==> config.mk <==
export PLATFORM = asap7
export DESIGN_NAME = bf_norm_div
export DESIGN_NICKNAME = d
export VERILOG_FILES = /design/src/rtl/bf_norm_div.sv
export SDC_FILE = /design/constraint.sdc
export NUM_CORES = 1
export LEC_CHECK = 0
export ABC_AREA = 0
export BUFFER_PORTS_ARGS = -buffer_cell BUFx3_ASAP7_75t_R
export CAP_MARGIN = 20
export CORE_ASPECT_RATIO = 0.9
export CORE_MARGIN = 1
export CORE_UTILIZATION = 30
export CORNER = BC
export CTS_CLUSTER_SIZE = 20
export DETAILED_ROUTE_END_ITERATION = 16
export PLACE_DENSITY = 0.46
export SYNTH_ARGS = -nofsm -noshare
export SYNTH_HDL_FRONTEND = slang
export SYNTH_SLANG_ARGS = --single-unit
==> constraint.sdc <==
# times in ps, capacitances in fF
create_clock -name clk -period 420 [get_ports clk]
set_input_delay 126 -clock clk [delete_from_list [all_inputs] [get_ports clk]]
set_output_delay 126 -clock clk [all_outputs]
set_load 1 [all_outputs]
==> src/rtl/bf_norm_div.sv <==
`default_nettype none
// ============================================================================
// Module      : bf_norm_div
// Description : Accumulate-and-normalise stage of the bilateral filter.
//               Sums weight x intensity products and weights over one
//               window, then divides with an 8-cycle restoring divider to
//               produce a round-half-up 8-bit filtered pixel.
// Revision    : 1.0 - initial release
// ============================================================================
module bf_norm_div #(
  parameter int NTAPS = 121,
  parameter int PW    = 15,
  parameter int WW    = 7
) (
  input  logic          clk,
  input  logic          rst,
  input  logic          in_valid,
  output logic          in_ready,
  input  logic [PW-1:0] in_prod,
  input  logic [WW-1:0] in_w,
  input  logic          in_last,
  output logic          out_valid,
  input  logic          out_ready,
  output logic [7:0]    out_pix,
  output logic          out_zero_w,
  output logic          sync_err
);

  // Counter and accumulator widths; sums cannot overflow for NTAPS taps.
  localparam int CW  = $clog2(NTAPS);
  localparam int SPW = PW + CW;
  localparam int SWW = WW + CW;
  localparam int RW  = SPW + 1;

  localparam logic [CW-1:0] LAST_CNT = CW'(NTAPS - 1);

  localparam logic [1:0] S_ACC = 2'd0;
  localparam logic [1:0] S_DIV = 2'd1;
  localparam logic [1:0] S_OUT = 2'd2;

  logic [1:0]     state;
  logic [1:0]     state_nxt;
  logic [CW-1:0]  count;
  logic [SPW-1:0] sum_p;
  logic [SWW-1:0] sum_w;
  logic [RW-1:0]  rem;
  logic [SWW-1:0] divisor;
  logic [7:0]     quot;
  logic [2:0]     bit_idx;
  logic [7:0]     pix;
  logic           zero_w;
  logic           err;

  logic           tap_xfer;
  logic           at_last_cnt;
  logic           win_end;
  logic [SPW-1:0] sum_p_nxt;
  logic [SWW-1:0] sum_w_nxt;
  logic [RW-1:0]  dividend;
  logic [RW-1:0]  shifted_w;
  logic           q_bit;

  assign tap_xfer    = in_valid & in_ready;
  assign at_last_cnt = (count == LAST_CNT);
  assign win_end     = tap_xfer & (in_last | at_last_cnt);

  // Running sums including the tap being transferred this cycle.
  assign sum_p_nxt = sum_p + SPW'(in_prod);
  assign sum_w_nxt = sum_w + SWW'(in_w);

  // Adding half the divisor turns the truncating divide into round-half-up.
  assign dividend = RW'(sum_p_nxt) + RW'(sum_w_nxt[SWW-1:1]);

  // A zero divisor must never produce a quotient bit.
  assign shifted_w = RW'(divisor) << bit_idx;
  assign q_bit     = (divisor != '0) && (rem >= shifted_w);

  // State register.
  always_ff @(posedge clk) begin
    if (rst) begin
      state <= S_ACC;
    end else begin
      state <= state_nxt;
    end
  end

  // Next-state logic: accumulate, divide for 8 cycles, then hold result.
  always_comb begin
    state_nxt = state;
    case (state)
      S_ACC:   if (win_end) state_nxt = S_DIV;
      S_DIV:   if (bit_idx == 3'd0) state_nxt = S_OUT;
      S_OUT:   if (out_ready) state_nxt = S_ACC;
      default: state_nxt = S_ACC;
    endcase
  end

  // Handshake outputs decoded directly from the state.
  always_comb begin
    in_ready  = (state == S_ACC);
    out_valid = (state == S_OUT);
  end

  // Datapath: accumulators, restoring divider, result and sticky error.
  always_ff @(posedge clk) begin
    if (rst) begin
      count   <= '0;
      sum_p   <= '0;
      sum_w   <= '0;
      rem     <= '0;
      divisor <= '0;
      quot    <= '0;
      bit_idx <= '0;
      pix     <= '0;
      zero_w  <= 1'b0;
      err     <= 1'b0;
    end else begin
      case (state)
        S_ACC: begin
          if (tap_xfer) begin
            count <= count + 1'b1;
            sum_p <= sum_p_nxt;
            sum_w <= sum_w_nxt;
          end
          if (win_end) begin
            rem     <= dividend;
            divisor <= sum_w_nxt;
            bit_idx <= 3'd7;
            quot    <= '0;
            // Window closed by only one of the two criteria: framing is off.
            if (in_last != at_last_cnt) err <= 1'b1;
          end
        end
        S_DIV: begin
          if (q_bit) rem <= rem - shifted_w;
          quot    <= {quot[6:0], q_bit};
          bit_idx <= bit_idx - 3'd1;
          if (bit_idx == 3'd0) begin
            pix    <= {quot[6:0], q_bit};
            zero_w <= (divisor == '0);
          end
        end
        S_OUT: begin
          if (out_ready) begin
            count <= '0;
            sum_p <= '0;
            sum_w <= '0;
          end
        end
        default: ;
      endcase
    end
  end

  assign out_pix    = pix;
  assign out_zero_w = zero_w;
  assign sync_err   = err;

endmodule
`default_nettype wire

==> results.txt, run 1 <==
setup violators final -> 0
CP Max Fanout -> 6
CP bufs+invs -> 2
Placer Congestion -> 0.5712
Max-slew headroom -> 0.4680
CTS tree -> done
die height -> 22.39 microns
Setup crit end kind -> flip-flop
grt total ovfl -> 0
total number of yosys warnings -> 1
#FFs+latches synth -> 102
crit-path max cell delay -> 33 ps
Via Count -> 10810
area share of the largest cell type after synthesis -> 0.2146
nets -> 1292
Design Area, Final -> 157.4 sq um
Hold Crit Class -> reg -> reg
vias in the first global route -> 9615
NetSw -> 824.1 uW
share of post-route cells with drive strength above 1 -> 0.4763
crit path cell chain -> BUFx4f > CKINVDCx8 > NOR2x2 > FAx1 > XOR2x2 > XNOR2x2 > AO21x2 > AOI221x1 > OA31x2 > AO32x1 > AND5x1 > OA211x2 > OA211x2 > OA222x2 > OA211x2
Iter 0 DRT Violations -> 199
M4 wire length -> 144 microns
Clock Skew -> 3.557 ps
crit path DAT -> 453 ps
area of the core -> 458.2 sq um
Bufs on Longest Clock Path -> 2
clock buffer count from CTS -> 9
synth top area cells -> DFFHQNx1, XNOR2x2, OA211x2, AND2x2, NAND2x1
type of the worst setup path -> in -> reg
hpwl dp -> 2.731 mm
Routed WL -> 3.511 mm
syn nets -> 1168
Lkg Pwr -> 0.1119 uW
Async SR Flop Fraction -> 0
antenna viol nets, final -> 0
register area share after synthesis -> 0.2146
M2 wire length -> 1.627 mm
Worst-Skew Late Latency -> 46 ps
clock network power share -> 0.139
Comb power frac -> 0.635
DR vias/cell -> 7.633
Non-Filler Instances -> 1416
# rows -> 75
cells after synthesis -> 1137
GRT Util Overall -> 0.07601
Max H-tree Level -> 3
wire length per cell -> 2.480 microns
crit-path most repeated cell -> OA211x2
sequential share of power -> 0.226
Net Sw Frac -> 0.3811
Max IR drop VDD -> 0.002633 V
element type at the critical path start -> input pin
Cell variety after synth -> 49
Inst Count DP -> 1397
Ports -> 39
Die Wd -> 24.66 microns
most common cell after layout, fill and taps aside -> BUFx3
Final Cycle Share -> 0.9888
dominant synthesized flop cell -> DFFHQNx1
full die area -> 552.1 sq um
Peak Freq -> 2.408 GHz
port buffer count -> 38
DRC violations left -> 0
# clock sinks -> 102
max-cap violations -> 0
clk root buf -> BUFx8
Post-Place Cell Area -> 153.8 sq um
Least-Margin Pin Slew -> 170.2 ps
Clock Pin Slew Worst Setup and Hold Paths -> 16 ps
status -> complete, no violations
M3 WL post-DR -> 1.702 mm
Ant. Diodes -> 0
pin count of the biggest net entering global routing -> 45
TritonRoute pass-1 iters -> 3
Final Hold Viols -> 0
Pwr per Cell Area -> 13740 mW/mm^2
Slowest-stage cell, CP -> XOR2x2
Worst EP required -> 458 ps
max-slew violation count -> 0
synthesis-to-layout area growth -> 13.58%
hold_buf cts -> 0
cell internal pwr -> 1338 uW
largest area contributor in the netlist -> DFFHQNx1
Top delay family on crit path -> compound AO/OA/AOI/OAI gates
commonest non-fill, non-tap cells in the layout -> BUFx3, INVx1, DFFHQNx1
TNS Setup -> 0 ps
Initial Utilization -> 0.3025
minimum clock period -> 415.3 ps
Syn Area/Cell -> 0.1219 sq um
first-pass GRT wire length -> 5.267 mm
Cell Area, Synth -> 138.6 sq um
[power by group through the flow]
stage	Combinational [uW]	Clock, uW	Sequential [uW]
finish	1370	300	489
global route	1430	317	492
CTS	1380	306	490
detailed placement	1370	0	503
global placement	1370	0	503
floorplan	1130	0	491
[through the flow]
stage	hold slack (ps)	utilization	total power, uW	setup WS [ps]
detailed placement	47.21	0.3356	1876	-53.97
global placement	47.26	0.3356	1878	-51.22
finish	47.59	0.3436	2163	4.692
global route	49.45	0.3436	2240	-0.07272
floorplan	45.41	-	1623	-30.90
CTS	47.88	0.3427	2172	0.9860
[tightest hold or removal path, stage by stage, from the launching register on]
cell,delay (ps)
DFFHQNx1,41
NAND2x1,7
AND3x1,11
[layout make-up]
cell class	count	area [sq um]
inverter	112	5.278
timing repair buffer	168	15.08
sequential	102	29.74
tap	150	4.374
clock buffer	11	2.085
fill	2232	300.7
multi-input combinational	868	99.71
clock inverter	5	1.166
[what timing repair did]
item	in CTS	in global routing
setup buffers	0	3
gates resized for setup	0	3
hold endpoints to repair	0	0
endpoints found under the setup margin	0	6
[registers in the layout, summed over array words and instances, names as in the netlist]
signal and flops:
rem 23, sum_p 22, divisor 14, sum_w 14, out_pix 8, count 7, quot 7, bit_idx 3
state 2, out_zero_w 1, sync_err 1
[synth_stat cells, types with 33 or more instances]
library cell / n
INVx1: 107
DFFHQNx1: 102
AND2x2: 88
NAND2x1: 81
XNOR2x2: 79
OA211x2: 78
AO21x1: 68
OR3x1: 57
OA21x2: 46
NOR2x1: 45
BUFx2: 44
AND3x1: 33
[metal layers]
| layer | global-route usage | share of wire | vias up |
|---|---|---|---|
| M7 | 0 | 0 | - |
| M6 | 0 | 0 | 0 |
| M5 | 0.01086 | 0.010 | 0 |
| M4 | 0.01612 | 0.041 | 37 |
| M3 | 0.1510 | 0.48 | 348 |
| M2 | 0.1903 | 0.46 | 6148 |
| M1 | - | - | 4275 |
[kinds of logic after synthesis]
| family | after synthesis | synth area share |
|---|---|---|
| DFF | 102 | 0.2146 |
| adders and majority gates | 34 | 0.03429 |
| xor gates and xnor gates | 106 | 0.1231 |
| and+or+nand+nor | 384 | 0.2528 |
| buffers and inverters | 167 | 0.06721 |
| AOI/OAI and AO/OA | 344 | 0.3081 |
[path summary, 6_finish.rpt]
| path | from | end | slack (ps) | cells past startpoint |
|---|---|---|---|---|
| worst max register to register | bit_idx[0]$_SDFFE_PP0P_ | rem[20]$_SDFFE_PP0P_ | 20 | 12 |
| worst max-delay path | in_prod[0] | rem[16]$_SDFFE_PP0P_ | 5 | 15 |
| worst min register to register | count[5]$_SDFFE_PP0P_ | count[5]$_SDFFE_PP0P_ | 48 | 2 |
| worst min-delay path | count[5]$_SDFFE_PP0P_ | count[5]$_SDFFE_PP0P_ | 48 | 2 |
Note: power is estimated with default switching activity, not from simulation.
==> run 2: changes to the inputs <==
--- a/config.mk
+++ b/config.mk
@@ -10,11 +10,11 @@
 export CAP_MARGIN = 20
 export CORE_ASPECT_RATIO = 0.9
 export CORE_MARGIN = 1
-export CORE_UTILIZATION = 30
+export CORE_UTILIZATION = 42
 export CORNER = BC
 export CTS_CLUSTER_SIZE = 20
 export DETAILED_ROUTE_END_ITERATION = 16
-export PLACE_DENSITY = 0.46
+export PLACE_DENSITY = 0.6
 export SYNTH_ARGS = -nofsm -noshare
 export SYNTH_HDL_FRONTEND = slang
 export SYNTH_SLANG_ARGS = --single-unit
==> run 2 against run 1 <==
Effect of this change: power is 3.5% lower; utilization increased by 14 points; combinational power barely moved; non-clock buffer count grew 3; via count decreased by 0.45%; count of clock-buffer cells in the layout shrank 1; cell area is 1.1% lower; worst hold slack gained 0.52 ps; cell count shrank 1.5%; sequential power is essentially flat; critical endpoint is now rem[13]$_SDFFE_PP0P_.
==> results.txt, run 2 (same netlist as run 1, synthesis figures left out) <==
commonest non-fill, non-tap cells in the layout -> BUFx3, INVx1, DFFHQNx1
status -> complete, no violations
port buffer count -> 38 (unchanged)
wire length per cell -> 2.264 microns (-8.7%)
Clock Pin Slew Worst Setup and Hold Paths -> 25 ps (+9 ps)
tightest hold margin -> 48.11 ps (+0.5191 ps)
Design Power -> 2088 uW (-3.5%)
minimum clock period -> 412.5 ps (-2.784 ps)
max-cap violations -> 0 (unchanged)
Ports -> 39 (unchanged)
antenna viol nets, final -> 0 (unchanged)
most common cell after layout, fill and taps aside -> BUFx3
Hold Crit Class -> reg -> reg
share of post-route cells with drive strength above 1 -> 0.4775 (+0.001238)
Clock Skew -> 4.960 ps (+1.404 ps)
GRT Util Overall -> 0.09452 (+0.01851)
Least-Margin Pin Slew -> 124.9 ps (-45.29 ps)
post-place setup slack -> -50.80 ps (+3.169 ps)
CP bufs+invs -> 3 (+1)
Final Cycle Share -> 0.9822 (-0.006630)
Initial Utilization -> 0.4263 (+0.1238)
Placer Congestion -> 0.5807 (+1.7%)
fill count -> 1724 (-23%)
element type at the critical path start -> input pin
setup ws final -> 7.477 ps (+2.784 ps)
# clock sinks -> 102 (unchanged)
Pwr per Cell Area -> 13420 mW/mm^2 (-2.3%)
synthesis-to-layout area growth -> 12.28%
Max IR drop VDD -> 0.003974 V (+51%)
Via Count -> 10760 (-0.45%)
grt total ovfl -> 0 (unchanged)
Setup crit end kind -> flip-flop
RSZ-0062 raised after global routing -> false
vias in the first global route -> 9762 (+1.5%)
type of the worst setup path -> in -> reg
TNS Setup -> 0 ps (unchanged)
Peak Freq -> 2.424 GHz (+0.68%)
Iter 0 DRT Violations -> 248 (+25%)
DRC violations left -> 0 (unchanged)
Bufs on Longest Clock Path -> 2 (unchanged)
area of the core -> 325.2 sq um (-29%)
Top delay family on crit path -> compound AO/OA/AOI/OAI gates
CP Max Fanout -> 6 (unchanged)
Worst-Skew Late Latency -> 53 ps (+7 ps)
Routed WL -> 3.158 mm (-10%)
pin count of the biggest net entering global routing -> 32 (-29%)
crit path DAT -> 456 ps (+3 ps)
full die area -> 406.8 sq um (-26%)
crit path cell chain -> BUFx3 > CKINVDCx8 > NOR2x2 > FAx1 > MAJx2 > OR3x1 > AO21x2 > AO21x1 > OA211x2 > AO32x1 > AO32x1 > OA211x2 > BUFx3 > OAI21x1 > AND3x1 > OA211x2
first-pass GRT wire length -> 4.984 mm (-5.4%)
hold_buf cts -> 0 (unchanged)
crit-path most repeated cell -> OA211x2
DR vias/cell -> 7.713 (+1.0%)
Final Hold Viols -> 0 (unchanged)
Lkg Pwr -> 0.1112 uW (-0.64%)
clk root buf -> BUFx4
crit-path max cell delay -> 33 ps (about the same)
Max H-tree Level -> 3 (unchanged)
Post-CTS Setup Inserts -> 0 (unchanged)
max-slew violation count -> 0 (unchanged)
nets -> 1295 (+0.23%)
Post-Place Cell Area -> 153.5 sq um (-0.15%)
clock buffer count from CTS -> 9 (unchanged)
Die Wd -> 21.15 microns (-14%)
hpwl dp -> 2.493 mm (-8.7%)
max reg flops -> 23 (unchanged)
setup violators final -> 0 (unchanged)
Worst EP required -> 464 ps (+6 ps)
Top Registers -> rem x23, sum_p x22
Max-slew headroom -> 0.6096 (+0.1415)
Design Area, Final -> 155.6 sq um (-1.1%)
# rows -> 63 (-16%)
Slowest-stage cell, CP -> OA211x2
largest reg by FF count -> rem
CTS tree -> done
die height -> 19.23 microns (-14%)
CTS resizes -> 0 (unchanged)
Ant. Diodes -> 0 (unchanged)
TritonRoute pass-1 iters -> 4 (+1)
[run 2: worst paths after layout]
| check | startpoint | end | slack, ps | cells past startpoint |
|---|---|---|---|---|
| max | in_prod[0] | rem[13]$_SDFFE_PP0P_ | 7 | 16 |
| min reg2reg | count[5]$_SDFFE_PP0P_ | count[5]$_SDFFE_PP0P_ | 48 | 2 |
| min | count[5]$_SDFFE_PP0P_ | count[5]$_SDFFE_PP0P_ | 48 | 2 |
| max reg2reg | bit_idx[1]$_SDFFE_PP0P_ | rem[20]$_SDFFE_PP0P_ | 16 | 13 |
[run 2: layout make-up]
class / count / area, sq um / share of cell area
Clock buffer: 10 / 1.152 / 0.007401
Timing Repair Buffer: 171 / 15.13 / 0.09725
Multi-Input combinational cell: 868 / 99.70 / 0.6406
Inverter: 112 / 5.293 / 0.03401
Tap cell: 126 / 3.674 / 0.02361
Clock inverter: 6 / 0.9331 / 0.005996
Sequential cell: 102 / 29.74 / 0.1911
[run 2: per-layer routing]
metal / track usage / routed length [microns]
M6: 0 / 0
M2: 0.2323 / 1390
M5: 0.01361 / 39
M7: 0 / 0
M3: 0.1934 / 1536
M4: 0.01695 / 192
[run 2: worst min-delay path: cells and delay by family (launching register included)]
kind	cells	cell delay, ps
DFF	1	43
and+or+nand+nor	2	18
[run 2: power breakdown]
part           switching, uW  total (uW)  internal [uW]  leakage, uW
combinational            607        1360            756       0.0930
sequential              52.3         487            435       0.0167
clock                    154         237           83.1      0.00153
total                    814        2090           1270        0.111
[run 2: through the flow]
| step | utilization | std cells |
|---|---|---|
| 5_1_grt | 0.4786 | 1395 |
| 2_1_floorplan | - | 1137 |
| 4_1_cts | 0.4786 | 1395 |
| 6_report | 0.4786 | 1395 |
| 3_5_place_dp | 0.4722 | 1379 |
| 3_3_place_gp | 0.4722 | 1379 |
==> run 3: changes to the inputs <==
--- a/config.mk
+++ b/config.mk
@@ -6,7 +6,6 @@
 export NUM_CORES = 1
 export LEC_CHECK = 0
 export ABC_AREA = 0
-export BUFFER_PORTS_ARGS = -buffer_cell BUFx3_ASAP7_75t_R
 export CAP_MARGIN = 20
 export CORE_ASPECT_RATIO = 0.9
 export CORE_MARGIN = 1
@@ -14,7 +13,9 @@
 export CORNER = BC
 export CTS_CLUSTER_SIZE = 20
 export DETAILED_ROUTE_END_ITERATION = 16
-export PLACE_DENSITY = 0.6
+export DONT_BUFFER_PORTS = 1
+export MAX_ROUTING_LAYER = M5
+export PLACE_DENSITY = 0.59
 export SYNTH_ARGS = -nofsm -noshare
 export SYNTH_HDL_FRONTEND = slang
 export SYNTH_SLANG_ARGS = --single-unit
==> run 3 against run 2 <==
Effect of this change: routed wire length up 1.5%; count of clock-buffer cells in the layout unchanged; critical path type is now reg -> reg; largest power group unchanged; highest routed layer unchanged; worst setup slack better by 8.0 ps; first-iteration DRC count down 31%; register-to-register slack about the same.
==> results.txt, run 3 (same netlist as run 1, synthesis figures left out) <==
hpwl dp -> 2.495 mm (about the same)
Lkg Pwr -> 0.1057 uW (-4.9%)
setup violators final -> 0 (unchanged)
CTS tree -> done
die height -> 19.23 microns (unchanged)
GRT M4 Usage -> 0.02168 (+0.004734)
Bufs on Longest Clock Path -> 2 (unchanged)
largest reg by FF count -> rem
antenna viol nets, final -> 0 (unchanged)
global route hottest layer -> M2
Least-Margin Pin Slew -> 125.2 ps (+0.2451 ps)
Inst Count DP -> 1307 (-5.2%)
Ports -> 39 (unchanged)
DR vias/cell -> 7.953 (+3.1%)
first-pass GRT wire length -> 4.960 mm (-0.48%)
reg2reg start -> bit_idx[0]$_SDFFE_PP0P_
nets -> 1223 (-5.6%)
NetSw -> 802.8 uW (-1.4%)
Design Power -> 2044 uW (-2.1%)
vias in the first global route -> 9406 (-3.6%)
Comb power frac -> 0.651 (-0.002)
Clock Pin Slew Worst Setup and Hold Paths -> 25 ps (about the same)
sequential share of power -> 0.238 (+0.005)
# clock sinks -> 102 (unchanged)
status -> complete, no violations
DRC violations left -> 0 (unchanged)
fill count -> 1691 (-1.9%)
M3 WL post-DR -> 1.519 mm (-1.1%)
element type at the critical path start -> flip-flop
M2 wire length -> 1.432 mm (+3.0%)
crit path DAT -> 449 ps (-7 ps)
GR M3 Demand/Resource -> 0.1896 (-0.003730)
post-layout util -> 0.4597 (-0.01892)
Via Count -> 10520 (-2.2%)
Routed WL -> 3.206 mm (+1.5%)
Max-slew headroom -> 0.6088 (-0.0007660)
Worst EP required -> 465 ps (about the same)
minimum clock period -> 404.5 ps (-8.028 ps)
M2 Resource Use GR -> 0.2338 (+0.001520)
Ant. Diodes -> 0 (unchanged)
Non-Filler Instances -> 1323 (-5.2%)
Initial Utilization -> 0.4263 (unchanged)
max-cap violations -> 0 (unchanged)
synthesis-to-layout area growth -> 7.836%
most common cell after layout, fill and taps aside -> INVx1
CP Launch Point -> bit_idx[0]$_SDFFE_PP0P_
cell count along the critical path -> 12 (-4)
Post-CTS Setup Inserts -> 0 (unchanged)
Die Wd -> 21.15 microns (unchanged)
type of the worst setup path -> reg -> reg
critical path endpoint -> rem[20]$_SDFFE_PP0P_
Final Hold Viols -> 0 (unchanged)
commonest non-fill, non-tap cells in the layout -> INVx1, DFFHQNx1, BUFx3
crit path cell chain -> INVx1 > OA211x2 > OAI21x1 > XNOR2x2 > OA31x2 > OR5x1 > AOI211x1 > AO211x2 > OA21x2 > AND2x2 > AND4x1 > AO32x1
CP Max Fanout -> 17 (+11)
Slowest-stage cell, CP -> OA211x2
Hold Crit Class -> reg -> reg
Placer Congestion -> 0.6540 (+13%)
CTS resizes -> 0 (unchanged)
multi-input logic area -> 99.70 sq um (unchanged)
port buffer count -> 0 (-100%)
grt total ovfl -> 0 (unchanged)
pin count of the biggest net entering global routing -> 51 (+59%)
Iter 0 DRT Violations -> 171 (-31%)
Design Area, Final -> 149.5 sq um (-4.0%)
Top delay family on crit path -> compound AO/OA/AOI/OAI gates
max reg flops -> 23 (unchanged)
cell internal pwr -> 1241 uW (-2.6%)
hold depth -> 2 (unchanged)
Max H-tree Level -> 3 (unchanged)
tightest hold margin -> 48.31 ps (+0.2006 ps)
clk root buf -> BUFx4
full die area -> 406.8 sq um (unchanged)
max-slew violation count -> 0 (unchanged)
wire length per cell -> 2.423 microns (+7.0%)
internal reg-to-reg setup slack -> 16 ps (about the same)
area of the core -> 325.2 sq um (unchanged)
Clock Skew -> 4.641 ps (-0.3193 ps)
Net Sw Frac -> 0.3927 (+0.002942)
terminus of the critical flop-to-flop path -> rem[20]$_SDFFE_PP0P_
Peak Freq -> 2.472 GHz (+2.0%)
GRT Util Overall -> 0.1240 (+0.02949)
crit-path max cell delay -> 52 ps (+19 ps)
share of post-route cells with drive strength above 1 -> 0.4453 (-0.03226)
TritonRoute pass-1 iters -> 4 (unchanged)
Top Registers -> rem x23, sum_p x22
Max IR drop VDD -> 0.003156 V (-21%)
M4 wire length -> 196 microns (+2.1%)
hold_buf cts -> 0 (unchanged)
# rows -> 63 (unchanged)
Pwr per Cell Area -> 13670 mW/mm^2 (+1.9%)
clock network power share -> 0.112 (-0.002)
Worst-Skew Late Latency -> 54 ps (about the same)
CP bufs+invs -> 1 (-2)
Post-Place Cell Area -> 147.5 sq um (-3.9%)
clock buffer count from CTS -> 9 (unchanged)
FF-to-FF path depth -> 12 (-1)
Final Cycle Share -> 0.9631 (-0.01911)
RSZ-0062 raised after global routing -> false
Setup crit end kind -> flip-flop
Register Area -> 29.74 sq um (unchanged)
## run 3: cell type report
class / instances / area share
Clock buffer: 10 / 0.006925
Inverter: 112 / 0.03531
Sequential cell: 102 / 0.1990
Multi-Input combinational cell: 868 / 0.6670
Tap cell: 126 / 0.02458
Timing Repair Buffer: 99 / 0.06106
Clock inverter: 6 / 0.006145
## run 3: worst min-delay path, cell delays in order, from the launching register on
cell      delay, ps
DFFHQNx1         44
NAND2x1           7
AND3x1           11
## run 3: layer usage
| metal | part of all wire | up-vias |
|---|---|---|
| M5 | 0.018 | 0 |
| M2 | 0.45 | 5928 |
| M1 | - | 4136 |
| M3 | 0.47 | 413 |
| M4 | 0.061 | 45 |
| M7 | 0 | - |
| M6 | 0 | 0 |
## run 3: metrics by stage
step	TNS, ps	setup WS (ps)
floorplan	-198.8	-30.90
global placement	-256.8	-29.92
detailed placement	-283.3	-31.23
CTS	0	17.73
global route	0	0.2501
finish	0	15.51
## run 3: worst min path at each step
stage / startpoint / to
6_report: count[5]$_SDFFE_PP0P_ / count[5]$_SDFFE_PP0P_
3_5_place_dp: count[4]$_SDFFE_PP0P_ / count[4]$_SDFFE_PP0P_
4_1_cts: count[4]$_SDFFE_PP0P_ / count[4]$_SDFFE_PP0P_
3_3_place_gp: count[5]$_SDFFE_PP0P_ / count[5]$_SDFFE_PP0P_
5_1_grt: count[4]$_SDFFE_PP0P_ / count[4]$_SDFFE_PP0P_
2_1_floorplan: rem[15]$_SDFFE_PP0P_ / rem[15]$_SDFFE_PP0P_
## run 3: power by group through the flow
| stage | registers [uW] | logic, uW | clock network (uW) |
|---|---|---|---|
| 2_1_floorplan | 491 | 1130 | 0 |
| 3_3_place_gp | 502 | 1320 | 0 |
| 3_5_place_dp | 501 | 1330 | 0 |
| 4_1_cts | 486 | 1330 | 233 |
| 5_1_grt | 491 | 1380 | 242 |
| 6_report | 486 | 1330 | 228 |
